File: src/rtl/fpu_arb_pkg.sv
// rtl/fpu_arb_pkg.sv - shared constants and helpers for the FPU round-robin arbiter
package fpu_arb_pkg;

  localparam int STAT_CNT_W = 16;

  // Requester id width; a single requester still needs one bit to carry an id.
  function automatic int id_width(input int n);
    return (n > 1) ? $clog2(n) : 1;
  endfunction

endpackage

File: src/rtl/rr_arb_picker.sv
// rtl/rr_arb_picker.sv - combinational round-robin picker: first requester at or after rr_ptr wins
module rr_arb_picker
  import fpu_arb_pkg::*;
#(
  parameter int NUM_REQ = 4,
  parameter int ID_W    = id_width(NUM_REQ)
) (
  input  logic [NUM_REQ-1:0] req,
  input  logic [ID_W-1:0]    rr_ptr,
  input  logic               hold,
  output logic [NUM_REQ-1:0] grant,
  output logic [ID_W-1:0]    grant_id
);

  logic            found;
  logic [ID_W-1:0] idx;

  always_comb begin
    grant    = '0;
    grant_id = '0;
    found    = 1'b0;
    idx      = '0;
    for (int k = 0; k < NUM_REQ; k++) begin
      idx = ID_W'((int'(rr_ptr) + k) % NUM_REQ);
      if (!hold && !found && req[idx]) begin
        found      = 1'b1;
        grant[idx] = 1'b1;
        grant_id   = idx;
      end
    end
  end

endmodule

File: src/rtl/fpu_rr_arbiter.sv
// rtl/fpu_rr_arbiter.sv - round-robin sharing of one FPU with a fixed-latency result tag pipeline
// Optional FPU_ARB_STATS_EN adds stat_clear and per-requester saturating grant counters.
module fpu_rr_arbiter
  import fpu_arb_pkg::*;
#(
  parameter int DATA_WIDTH  = 16,
  parameter int NUM_REQ     = 4,
  parameter int FPU_LATENCY = 1
) (
  input  logic                          clk,
  input  logic                          reset,
  input  logic                          hold,
  input  logic [NUM_REQ-1:0]            req_valid,
  output logic [NUM_REQ-1:0]            req_ready,
  input  logic [NUM_REQ-1:0]            req_dec,
  input  logic [NUM_REQ*DATA_WIDTH-1:0] req_a,
  input  logic [NUM_REQ*DATA_WIDTH-1:0] req_b,
  output logic [NUM_REQ-1:0]            rsp_valid,
  output logic [DATA_WIDTH-1:0]         rsp_data,
  output logic                          fpu_en,
  output logic                          fpu_dec,
  output logic [DATA_WIDTH-1:0]         fpu_a,
  output logic [DATA_WIDTH-1:0]         fpu_b,
  input  logic [DATA_WIDTH-1:0]         fpu_result,
  output logic                          idle
`ifdef FPU_ARB_STATS_EN
  ,
  input  logic                          stat_clear,
  output logic [NUM_REQ*STAT_CNT_W-1:0] stat_grant_cnt
`endif
);

  localparam int ID_W   = id_width(NUM_REQ);
  localparam int PIPE_D = FPU_LATENCY + 1;

  typedef struct packed {
    logic            vld;
    logic [ID_W-1:0] id;
  } tag_t;

  logic [NUM_REQ-1:0]    grant;
  logic [ID_W-1:0]       grant_id;
  logic                  transfer;
  logic                  any_tag_vld;

  logic [ID_W-1:0]       rr_ptr_q, rr_ptr_d;
  logic                  fpu_en_q, fpu_en_d;
  logic                  fpu_dec_q, fpu_dec_d;
  logic [DATA_WIDTH-1:0] fpu_a_q, fpu_a_d;
  logic [DATA_WIDTH-1:0] fpu_b_q, fpu_b_d;
  tag_t                  tag_q [PIPE_D];
  tag_t                  tag_d [PIPE_D];

  rr_arb_picker #(
    .NUM_REQ (NUM_REQ),
    .ID_W    (ID_W)
  ) u_picker (
    .req      (req_valid),
    .rr_ptr   (rr_ptr_q),
    .hold     (hold),
    .grant    (grant),
    .grant_id (grant_id)
  );

  assign req_ready = grant;
  assign transfer  = |grant;

  always_comb begin
    rr_ptr_d  = rr_ptr_q;
    fpu_en_d  = 1'b0;
    fpu_dec_d = fpu_dec_q;
    fpu_a_d   = fpu_a_q;
    fpu_b_d   = fpu_b_q;
    if (transfer) begin
      rr_ptr_d  = (grant_id == ID_W'(NUM_REQ - 1)) ? '0 : grant_id + ID_W'(1);
      fpu_en_d  = 1'b1;
      fpu_dec_d = req_dec[grant_id];
      fpu_a_d   = req_a[int'(grant_id)*DATA_WIDTH +: DATA_WIDTH];
      fpu_b_d   = req_b[int'(grant_id)*DATA_WIDTH +: DATA_WIDTH];
    end
  end

  // Stage 0 mirrors the issue register; the last stage lines up with a valid fpu_result.
  always_comb begin
    tag_d[0].vld = transfer;
    tag_d[0].id  = grant_id;
    for (int k = 1; k < PIPE_D; k++) begin
      tag_d[k] = tag_q[k-1];
    end
  end

  always_comb begin
    rsp_valid   = '0;
    any_tag_vld = 1'b0;
    if (tag_q[PIPE_D-1].vld) begin
      rsp_valid[tag_q[PIPE_D-1].id] = 1'b1;
    end
    for (int k = 0; k < PIPE_D; k++) begin
      any_tag_vld = any_tag_vld | tag_q[k].vld;
    end
  end

  assign rsp_data = fpu_result;
  assign idle     = !fpu_en_q && !any_tag_vld && !transfer;
  assign fpu_en   = fpu_en_q;
  assign fpu_dec  = fpu_dec_q;
  assign fpu_a    = fpu_a_q;
  assign fpu_b    = fpu_b_q;

  always_ff @(posedge clk) begin
    if (reset) begin
      rr_ptr_q  <= '0;
      fpu_en_q  <= 1'b0;
      fpu_dec_q <= 1'b0;
      fpu_a_q   <= '0;
      fpu_b_q   <= '0;
      for (int k = 0; k < PIPE_D; k++) begin
        tag_q[k] <= '0;
      end
    end else begin
      rr_ptr_q  <= rr_ptr_d;
      fpu_en_q  <= fpu_en_d;
      fpu_dec_q <= fpu_dec_d;
      fpu_a_q   <= fpu_a_d;
      fpu_b_q   <= fpu_b_d;
      for (int k = 0; k < PIPE_D; k++) begin
        tag_q[k] <= tag_d[k];
      end
    end
  end

`ifdef FPU_ARB_STATS_EN
  logic [STAT_CNT_W-1:0] stat_cnt_q [NUM_REQ];
  logic [STAT_CNT_W-1:0] stat_cnt_d [NUM_REQ];

  // Clear takes priority over a coincident grant.
  always_comb begin
    stat_grant_cnt = '0;
    for (int i = 0; i < NUM_REQ; i++) begin
      stat_cnt_d[i] = stat_cnt_q[i];
      if (stat_clear) begin
        stat_cnt_d[i] = '0;
      end else if (grant[i] && (stat_cnt_q[i] != '1)) begin
        stat_cnt_d[i] = stat_cnt_q[i] + STAT_CNT_W'(1);
      end
      stat_grant_cnt[i*STAT_CNT_W +: STAT_CNT_W] = stat_cnt_q[i];
    end
  end

  always_ff @(posedge clk) begin
    for (int i = 0; i < NUM_REQ; i++) begin
      if (reset) begin
        stat_cnt_q[i] <= '0;
      end else begin
        stat_cnt_q[i] <= stat_cnt_d[i];
      end
    end
  end
`endif

endmodule

File: config.mk
export PLATFORM = ihp-sg13g2
export DESIGN_NAME = fpu_rr_arbiter
export DESIGN_NICKNAME = d
export VERILOG_FILES = /design/src/rtl/fpu_arb_pkg.sv /design/src/rtl/rr_arb_picker.sv /design/src/rtl/fpu_rr_arbiter.sv
export SDC_FILE = /design/constraint.sdc
export NUM_CORES = 1
export LEC_CHECK = 0
export BUFFER_PORTS_ARGS = -buffer_cell sg13g2_buf_2
export CORE_MARGIN = 17
export CORE_UTILIZATION = 45
export DETAILED_ROUTE_END_ITERATION = 16
export PLACE_DENSITY = 0.83
export SYNTH_ARGS = -nofsm -noshare
export SYNTH_HDL_FRONTEND = slang
export SYNTH_HIERARCHICAL = 1
export SYNTH_SLANG_ARGS = --single-unit
File: constraint.sdc
create_clock -name clk -period 1.7 [get_ports clk]
set_input_delay 0.255 -clock clk [delete_from_list [all_inputs] [get_ports clk]]
set_output_delay 0.255 -clock clk [all_outputs]
set_load 0.01 [all_outputs]
# Yosys cells after proc, flatten, opt, wreduce, memory -nomap -nowiden
# Memories as Yosys holds them, arrays and structs flattened.
# Index checks and enable logic that the tools add are counted.
# W data, S select, Z words.
# op_classes
add_sub_neg,4
n_lt_le_gt_ge,11
eq_ne,1
shift,2
muxes,39
bitwise_logic,6
reduce_logical,22
# ops
cell,count
$shiftx A64 B7 Y16,2
$mux W4,5
$lt A2 B3 Y1 const B,6
$mux W1,17
$logic_and A1 B1 Y1,14
$or A4 B4 Y4,3
$bmux W1 S2,5
$demux W1 S2,5
$ge A2 B1 Y1 const B,5
$mux W2,5
$logic_not A1 Y1,7
$mux W3,2
$add A2 B1 Y2 const B,2
$add A2 B2 Y2 const B,2
$reduce_or A4 Y1,1
$or A1 B1 Y1,3
$eq A2 B2 Y1 const B,1
# word_totals
regBits,36
ram_bits,6
input_bits,155
output_inout_bits,59
memories,1
# memory_table
name,depth,width,rd,rd_ports_with_merged_regs,wr,line_no,rtl
tag_q,2,3,2,0,2,fpu_rr_arbiter.sv:51,tag_t tag_q [PIPE_D];

# Longest topological paths before layout
# Gate-level depths: netlist of the first run.
# depth
depth_word,19
mapped_depth,10
mapped_depth_nobuf,7

# Modules after synthesis
# Netlist of the first run, hierarchy kept.
# modules_own_cells
mod,instances,cells_per_inst,area_per_inst_um2,seq_area_each_um2
fpu_rr_arbiter,1,232,4730.1,2008.5
rr_arb_picker,1,40,379.2,0.0

# Least setup slack after synthesis of the first run
# OpenSTA, ideal clock, no wires.
# synth_path
path_type,register to register
startpoint,reg rr_ptr_q[0]
endpoint,"reg fpu_a_q[11], in the netlist fpu_a[11]"
setup_time_ns,0.119
t_arrival_ns,1.302
required_ns,1.581
setup_slack_ns,0.280
stages_incl_launch_ff,9
path_buffers,2
period_less_slack_ns,1.420
path_cell_list,dfrbpq_1 -> inv_4 -> a221oi_1 -> a21oi_1 -> nor3_1 -> buf_8 -> buf_4 -> mux4_1 -> a21o_1
# synth_via
elab_chain_cells,17
elab_cells_between_ends,57
classes_between,3 x add/sub; 8 x order compare; 1 x shift; 27 x mux; 3 x bitwise; 15 x reduce/logical
# synth_lines
item,line_no,rtl
from (decl),fpu_rr_arbiter.sv:46,"logic [ID_W-1:0] rr_ptr_q, rr_ptr_d;"
from (signal assigned),fpu_rr_arbiter.sv:121,rr_ptr_q <= rr_ptr_d;
$bmux W1 S2,rr_arb_picker.sv:25,if (!hold && !found && req[idx]) begin
$mux W1 (implied by the code),rr_arb_picker.sv:25,
$logic_and A1 B1 Y1,rr_arb_picker.sv:25,
$mux W1,rr_arb_picker.sv:25,
$logic_not A1 Y1,rr_arb_picker.sv:25,
$logic_and A1 B1 Y1 (2 in series),rr_arb_picker.sv:25,
$mux W1,rr_arb_picker.sv:25,
$logic_not A1 Y1,rr_arb_picker.sv:25,
$logic_and A1 B1 Y1 (2 in series),rr_arb_picker.sv:25,
$mux W1,rr_arb_picker.sv:25,
$logic_not A1 Y1,rr_arb_picker.sv:25,
$logic_and A1 B1 Y1 (2 in series),rr_arb_picker.sv:25,
$mux W2 (*),rr_arb_picker.sv:25,
via grant_id[0],fpu_rr_arbiter.sv:42,logic [ID_W-1:0] grant_id;
$shiftx A64 B7 Y16 (*),fpu_rr_arbiter.sv:78,fpu_a_d = req_a[int'(grant_id)*DATA_WIDTH +: DATA_WIDTH];
to (signal assigned),fpu_rr_arbiter.sv:124,fpu_a_q <= fpu_a_d;
to (decl),fpu_rr_arbiter.sv:49,"logic [DATA_WIDTH-1:0] fpu_a_q, fpu_a_d;"
# The timed path passes the listed nets; every way through them passes the cells marked *. The select of a mux whose other input is x is not followed.
# A chain may end at the register's enable or synchronous reset.

# Worst setup path after layout of the first run
# layout_path
startpoint,reg rr_ptr_q[0]
endpoint,out idle
# layout_via
elab_chain_cells,19
elab_cells_between_ends,54
classes_between,3 x add/sub; 8 x order compare; 23 x mux; 3 x bitwise; 17 x reduce/logical
# layout_lines
item,line_no,rtl
branches (longest 15 deep; another with $lt A2 B3 Y1),-,
$mux W4 (*),rr_arb_picker.sv:25,
$reduce_or A4 Y1 (*),fpu_rr_arbiter.sv:66,assign transfer = |grant;
$logic_not A1 Y1 (*),fpu_rr_arbiter.sv:104,assign idle = !fpu_en_q && !any_tag_vld && !transfer;
$logic_and A1 B1 Y1 (*),fpu_rr_arbiter.sv:104,
to (decl),fpu_rr_arbiter.sv:25,output logic idle
# Mark *: on every way between the ends. The select of a mux whose other input is x is not followed.

==> run_results.csv, run 1 <==
group,metric,value,unit
synth,synth_compound_area_frac,0.110,
sta,fin_setup_tns,0,ns
sta,period_minus_slack,1.61,ns
placed_design,dpl_cell_area,7040,µm²
route,drc,0,
cts,cts_buffers,9,
sta,worst_pin_slew,0.233,ns
worst_setup_path,crit_fanout,7,
synth,ys.flop_type,"dfrbpq_1",
synth,yosysSeqAreaShare,0.393,
route,vias_per_cell,5.27,
power_and_ir_drop,vdd_drop_max,6790,µV
cts,clock_latency,0.22,ns
worst_setup_path,max_stage_delay,0.29,ns
synth,synthesis.area,5110,µm²
cells_and_area,final_nets,659,
power_and_ir_drop,cell_internal_pwr,2.25,mW
floorplan,fp.dieArea,19800,µm²
placed_design,gp_congestion,0.616,
placed_design,dp.cells,490,
cells_and_area,seqCellArea,2010,µm²
route,firstDrtPassIters,4,
min_path,hp-class,"flop to flop",
route,wl_per_cell,27.0,µm
cells_and_area,final_common_cell,"buf_2",
power_and_ir_drop,combPwrFrac,0.323,
grt,grt.overflow.total,0,
power_and_ir_drop,p_per_area,403,nW/µm²
grt,antenna_found_initial,0,
floorplan,fp.coreArea,10800,µm²
synth,synth_warnings,4,
cells_and_area,final_cell_mix,"183 x buf_2, 47 x inv_1, 41 x tiehi, 40 x dfrbpq_1, 37 x nor3_1",
sta,whs,0.268,ns
power_and_ir_drop,power_leakage,275,nW
cts,cts_tree,"done",
worst_setup_path,cp-start-kind,"flop",
synth,synth_cells,272,
cts,clock_sink_count,41,
cells_and_area,fin_util,0.671,
sta,max_freq,621,MHz
cells_and_area,final_cells,509,
worst_setup_path,crit_path_end_kind,"output pin",
synth,synth-simple-area-share,0.128,
sta,hold_viol,0,
cts,clk_pin_slew,0.04,ns
cts,cts_buffer_depth,2,
sta,maxSlewHeadroom,0.907,
worst_setup_path,cp_common_cell,"a21o_1",
route,wl_metal2,7500,µm
cells_and_area,syn_to_final_growth,42.2,%
grt,grt_pass1_vias,2945,
cts,ctsHoldBuffers,0,
sta,drv_fanout,0,
route,ant_nets,0,
sta,skew,0.00309,ns
worst_setup_path,critPathSlowestCell,"or4_1",
run_status,status,"finished clean",
power_and_ir_drop,p_switching,0.679,mW
sta,setup_viol,0,
placed_design,numPortBuffers,181,
grt,grt_pass1_wl,20300,µm
route,via_count,2683,
floorplan,tap_cells,0,
synth,synth_comb_area_leader,"multiplexers",
floorplan,initial_core_util,0.472,
placed_design,place_hpwl,11800,µm
cts,htreeDepth,3,
route,dr_wl_metal4,318,µm
sta,slew_viol_final,0,
synth,synth.distinct_cells,28,
floorplan,fp-row-count,27,
grt,grt_use_total,0.0924,
synth,synth_xor_area_frac,0.00284,
worst_setup_path,cp.arrival,1.35,ns
sta,fin_crit_sh,0.947,
cells_and_area,finish.instance_area,7260,µm²
route,dr.first_iter.drc_count,155,
job,maxCapViolations,0,
synth,muxShareOfSynthArea,0.246,
power_and_ir_drop,seq_power_share,0.530,
synth,syn_area_per_cell,18.8,µm²
power_and_ir_drop,power_frac_clock,0.147,
cts,clock-root-buffer,"buf_4",
worst_setup_path,cp_cell_sequence,"buf_8, inv_4, a21o_1, a21oi_1, a21o_1, or4_1, nor3_2, buf_2",
cells_and_area,n_antenna_cell,0,
worst_setup_path,crit_type,"flop to output pin",
power_and_ir_drop,netSwitchingFraction,0.232,
cells_and_area,multiInputGateArea,2510,µm²
synth,synth-seq-cells,41,
grt,grt_max_degree,9,
route,drt-total-wl,13800,µm
cells_and_area,drive_gt1_frac,0.407,
floorplan,die_x,141,µm
floorplan,die_h,141,µm
route,metal3_length,5940,µm
worst_setup_path,cp_data_required_time,1.44,ns
floorplan,ios,214,
cells_and_area,final.fill_count,514,
registers in the layout, indices dropped and copies added, names as in the netlist:
signal    flops
rr_ptr_q      2
fpu_a        16
tag_q         6
fpu_b        16
fpu_dec       1
synth_stat cells (3+ instances only):
library cell / instances / area (µm²)
a21oi_1: 7 / 63.5
dfrbpq_1: 41 / 2010
inv_1: 40 / 218
and3_1: 3 / 38.1
nor2_1: 6 / 43.5
buf_4: 11 / 160
mux4_1: 33 / 1260
nor2b_1: 7 / 63.5
nor3_1: 39 / 354
a21o_1: 35 / 445
o21ai_1: 3 / 27.2
buf_1: 24 / 174
and2_1: 3 / 27.2
power groups by stage:
stage          sequential, mW  clock, mW  combinational [mW]
6_report                 1.55      0.430               0.947
3_3_place_gp             1.56          0               0.910
2_1_floorplan            1.59          0               0.564
4_1_cts                  1.55      0.446               0.935
5_1_grt                  1.56      0.482                1.02
3_5_place_dp             1.57          0               0.929
stage by stage:
stage          total power [mW]  setup WS, ns
6_report                   2.93        0.0907
3_3_place_gp               2.47        0.0547
5_1_grt                    3.07      -0.00651
3_5_place_dp               2.50        0.0341
2_1_floorplan              2.15         0.280
4_1_cts                    2.93        0.0379
metal layers:
layer   track usage  up-vias  part of all wire
Metal1            -     1447                 -
Metal4      0.00564        0             0.023
Metal2        0.230     1176              0.55
Metal5            0        -                 0
Metal3        0.145       60              0.43
cell type report:
type | instances | area share
Clock buffer | 9 | 0.0180
Clock inverter | 7 | 0.00525
Inverter | 41 | 0.0315
Multi-Input combinational cell | 151 | 0.345
Sequential cell | 41 | 0.277
Tie cell | 41 | 0.0410
Timing Repair Buffer | 219 | 0.282
worst paths after layout:
check / from / endpoint / slack, ns / cells past startpoint
setup / recovery: rr_ptr_q[0] / idle / 0.09 / 8
hold / removal: tag_q[0][0] / tag_q[0][3] / 0.27 / 1
setup reg to reg: rr_ptr_q[0] / fpu_a[0] / 0.11 / 10
hold reg to reg: tag_q[0][0] / tag_q[0][3] / 0.27 / 1
worst max-delay path: cells and delay by family, from the launching register on:
family	cells	cell delay, ns
AND/OR/NAND/NOR	2	0.40
AO/OA/AOI/OAI	3	0.30
buffers and inverters	3	0.22
flip-flops	1	0.21
kinds of logic (layout without fill, tap and decap cells):
group | Yosys count | after routing
buf+inv | 79 | 276
simple gates | 70 | 70
compound gates | 47 | 47
flops | 41 | 41
mux | 33 | 33
other cells | 1 | 41
xor+xnor | 1 | 1
timing repair:
item / CTS / global route
hold endpoints to repair: 0 / 0
pin swaps: 1 / 2
setup endpoints to repair: 2 / 30
gates cloned: 0 / 0
setup buffers: 0 / 3
resized for setup: 1 / 6
Power figures use the tool's default switching activity.
==> run 2, diff against run 1 <==
--- a/config.mk
+++ b/config.mk
@@ -8,6 +8,7 @@
 export BUFFER_PORTS_ARGS = -buffer_cell sg13g2_buf_2
 export CORE_MARGIN = 17
 export CORE_UTILIZATION = 45
+export CTS_BUF_LIST = sg13g2_buf_16
 export DETAILED_ROUTE_END_ITERATION = 16
 export PLACE_DENSITY = 0.83
 export SYNTH_ARGS = -nofsm -noshare
==> run 2 against run 1 <==
Compared with the run above: power rose by 23%; largest cell class unchanged; combinational power fell by 1%; clock-buffer cell count did not move; clock power rose to 2.6 times the previous value; global-route usage rose by 0.23 points; register-to-register slack improved by 0.02 ns; final area rose by 3.2%.
==> run_results.csv, run 2 (synthesis results as in run 1) <==
group,metric,value,unit
run_status,status,"finished clean",
sta,rsz0062_at_grt,"no",
sta,skew,0.00107,ns
power_and_ir_drop,seq_power_share,0.434,
grt,grt_max_degree,9,
worst_setup_path,crit_path_end_kind,"output pin",
sta,maxSlewHeadroom,0.907,
power_and_ir_drop,netSwitchingFraction,0.214,
power_and_ir_drop,vdd_drop_max,4500,µV
cts,htreeDepth,3,
grt,grt_pass1_vias,2961,
power_and_ir_drop,combPwrFrac,0.261,
power_and_ir_drop,power_frac_clock,0.305,
grt,grt_pass1_wl,20600,µm
floorplan,fp.coreArea,10800,µm²
cts,clock_sink_count,41,
worst_setup_path,cp_cell_sequence,"buf_4, nand2_1, nand3_1, a21oi_1, a21o_1, or4_1, nor3_1, buf_2",
placed_design,place_hpwl,11800,µm
min_path,worstHoldPathCells,1,
sta,drv_fanout,0,
worst_setup_path,cp_data_required_time,1.44,ns
worst_setup_path,worstSetupStartpoint,"rr_ptr_q[0]",
route,dr_wl_metal4,437,µm
worst_setup_path,crit_end,"idle",
placed_design,numPortBuffers,181,
cells_and_area,final_common_cell,"buf_2",
route,vias_per_cell,5.35,
route,via_count,2707,
cts,clock-root-buffer,"buf_16",
route,dr.first_iter.drc_count,192,
sta,hold_viol,0,
sta,max_freq,632,MHz
sta,setup_viol,0,
min_path,hp-class,"flop to flop",
worst_setup_path,crit_fanout,7,
cells_and_area,n_antenna_cell,0,
cells_and_area,final.fill_count,500,
floorplan,fp-row-count,27,
power_and_ir_drop,cell_internal_pwr,2.82,mW
worst_setup_path,reg2reg_to,"fpu_a[0]",
cts,clock_latency,0.16,ns
worst_setup_path,path_buf_inv,2,
floorplan,ios,214,
power_and_ir_drop,power_leakage,268,nW
sta,fin_crit_sh,0.931,
cts,cts_buffer_depth,2,
sta,whs,0.263,ns
cts,clk_pin_slew,0.02,ns
route,metal3_length,5900,µm
job,maxCapViolations,0,
worst_setup_path,path_delay_family,"simple AND/OR/NAND/NOR gates",
worst_setup_path,reg2reg_setup_slack,0.13,ns
worst_setup_path,cp-start-kind,"flop",
sta,slew_viol_final,0,
grt,grt.overflow.total,0,
route,firstDrtPassIters,4,
worst_setup_path,cp.arrival,1.33,ns
sta,period_minus_slack,1.58,ns
power_and_ir_drop,p_per_area,479,nW/µm²
worst_setup_path,reg2reg_from,"rr_ptr_q[0]",
grt,grt_use_total,0.0947,
cts,cts_tree,"done",
floorplan,die_x,141,µm
floorplan,die_h,141,µm
worst_setup_path,max_stage_delay,0.25,ns
route,drt-total-wl,14000,µm
grt,antenna_found_initial,0,
worst_setup_path,crit_cells,8,
cells_and_area,syn_to_final_growth,46.8,%
cells_and_area,final_cell_mix,"184 x buf_2, 47 x inv_1, 41 x dfrbpq_1, 41 x tiehi, 38 x nor3_1",
floorplan,fp.dieArea,19800,µm²
route,wl_per_cell,27.6,µm
route,wl_metal2,7650,µm
cts,post_cts.repair.setup_buffers,0,
cells_and_area,drive_gt1_frac,0.405,
cts,cts_buffers,9,
floorplan,initial_core_util,0.472,
sta,fin_setup_tns,0,ns
worst_setup_path,ff2ff_path_depth,9,
cells_and_area,final_nets,656,
worst_setup_path,critPathSlowestCell,"or4_1",
worst_setup_path,crit_type,"flop to output pin",
power_and_ir_drop,p_switching,0.769,mW
cts,ctsHoldBuffers,0,
route,ant_nets,0,
sta,worst_pin_slew,0.232,ns
placed_design,gp_congestion,0.616,
floorplan,tap_cells,0,
route,drc,0,
run 2: cell count changes in the layout (fill, tap and decap cells not counted):
cell      delta
dfrbpq_1     +1
nor3_2       -1
buf_16       +9
buf_8        -1
buf_1        -4
buf_2        +1
dfrbpq_2     -1
buf_4        -8
nor2b_1      +1
nor3_1       +1
nor2b_2      -1
run 2: power groups by stage:
stage / registers, mW / logic [mW] / clock network (mW)
6_report: 1.56 / 0.937 / 1.10
2_1_floorplan: 1.59 / 0.564 / 0
3_3_place_gp: 1.56 / 0.910 / 0
5_1_grt: 1.57 / 1.01 / 1.15
4_1_cts: 1.56 / 0.936 / 1.12
3_5_place_dp: 1.57 / 0.929 / 0
run 2: final cells by class:
cell class | count | area, µm² | share of cell area
inverter | 41 | 229 | 0.0305
clock buffer | 9 | 408 | 0.0544
multi-input combinational | 151 | 2500 | 0.333
timing repair buffer | 216 | 2020 | 0.270
tie | 41 | 298 | 0.0397
sequential | 41 | 2010 | 0.268
clock inverter | 7 | 38.1 | 0.00508
run 2: timing repair:
item,4_1_cts,5_1_grt
hold endpoints to repair,0,0
resized for setup,0,4
setup endpoints to repair,0,34
run 2: stage by stage:
| stage | instances | worst slack (ns) | area (µm²) | power [mW] | utilization |
|---|---|---|---|---|---|
| floorplan | 312 | 0.280 | 5400 | 2.15 | - |
| global placement | 490 | 0.0547 | 7040 | 2.47 | 0.650 |
| detailed placement | 490 | 0.0341 | 7040 | 2.50 | 0.650 |
| CTS | 506 | 0.0160 | 7490 | 3.61 | 0.691 |
| global route | 506 | 0.00531 | 7500 | 3.73 | 0.693 |
| finish | 506 | 0.117 | 7500 | 3.59 | 0.693 |
run 2: how the worst min path moves through the flow:
stage | from | end
floorplan | tag_q[0][0] | tag_q[0][3]
global placement | tag_q[0][0] | tag_q[0][3]
detailed placement | tag_q[0][0] | tag_q[0][3]
CTS | tag_q[0][1] | tag_q[0][4]
global route | tag_q[0][0] | tag_q[0][3]
finish | tag_q[0][0] | tag_q[0][3]
run 2: routing by layer:
layer	track usage	part of all wire	vias up
Metal5	0	0	-
Metal4	0.00353	0.031	0
Metal3	0.142	0.42	89
Metal2	0.246	0.55	1172
Metal1	-	-	1446
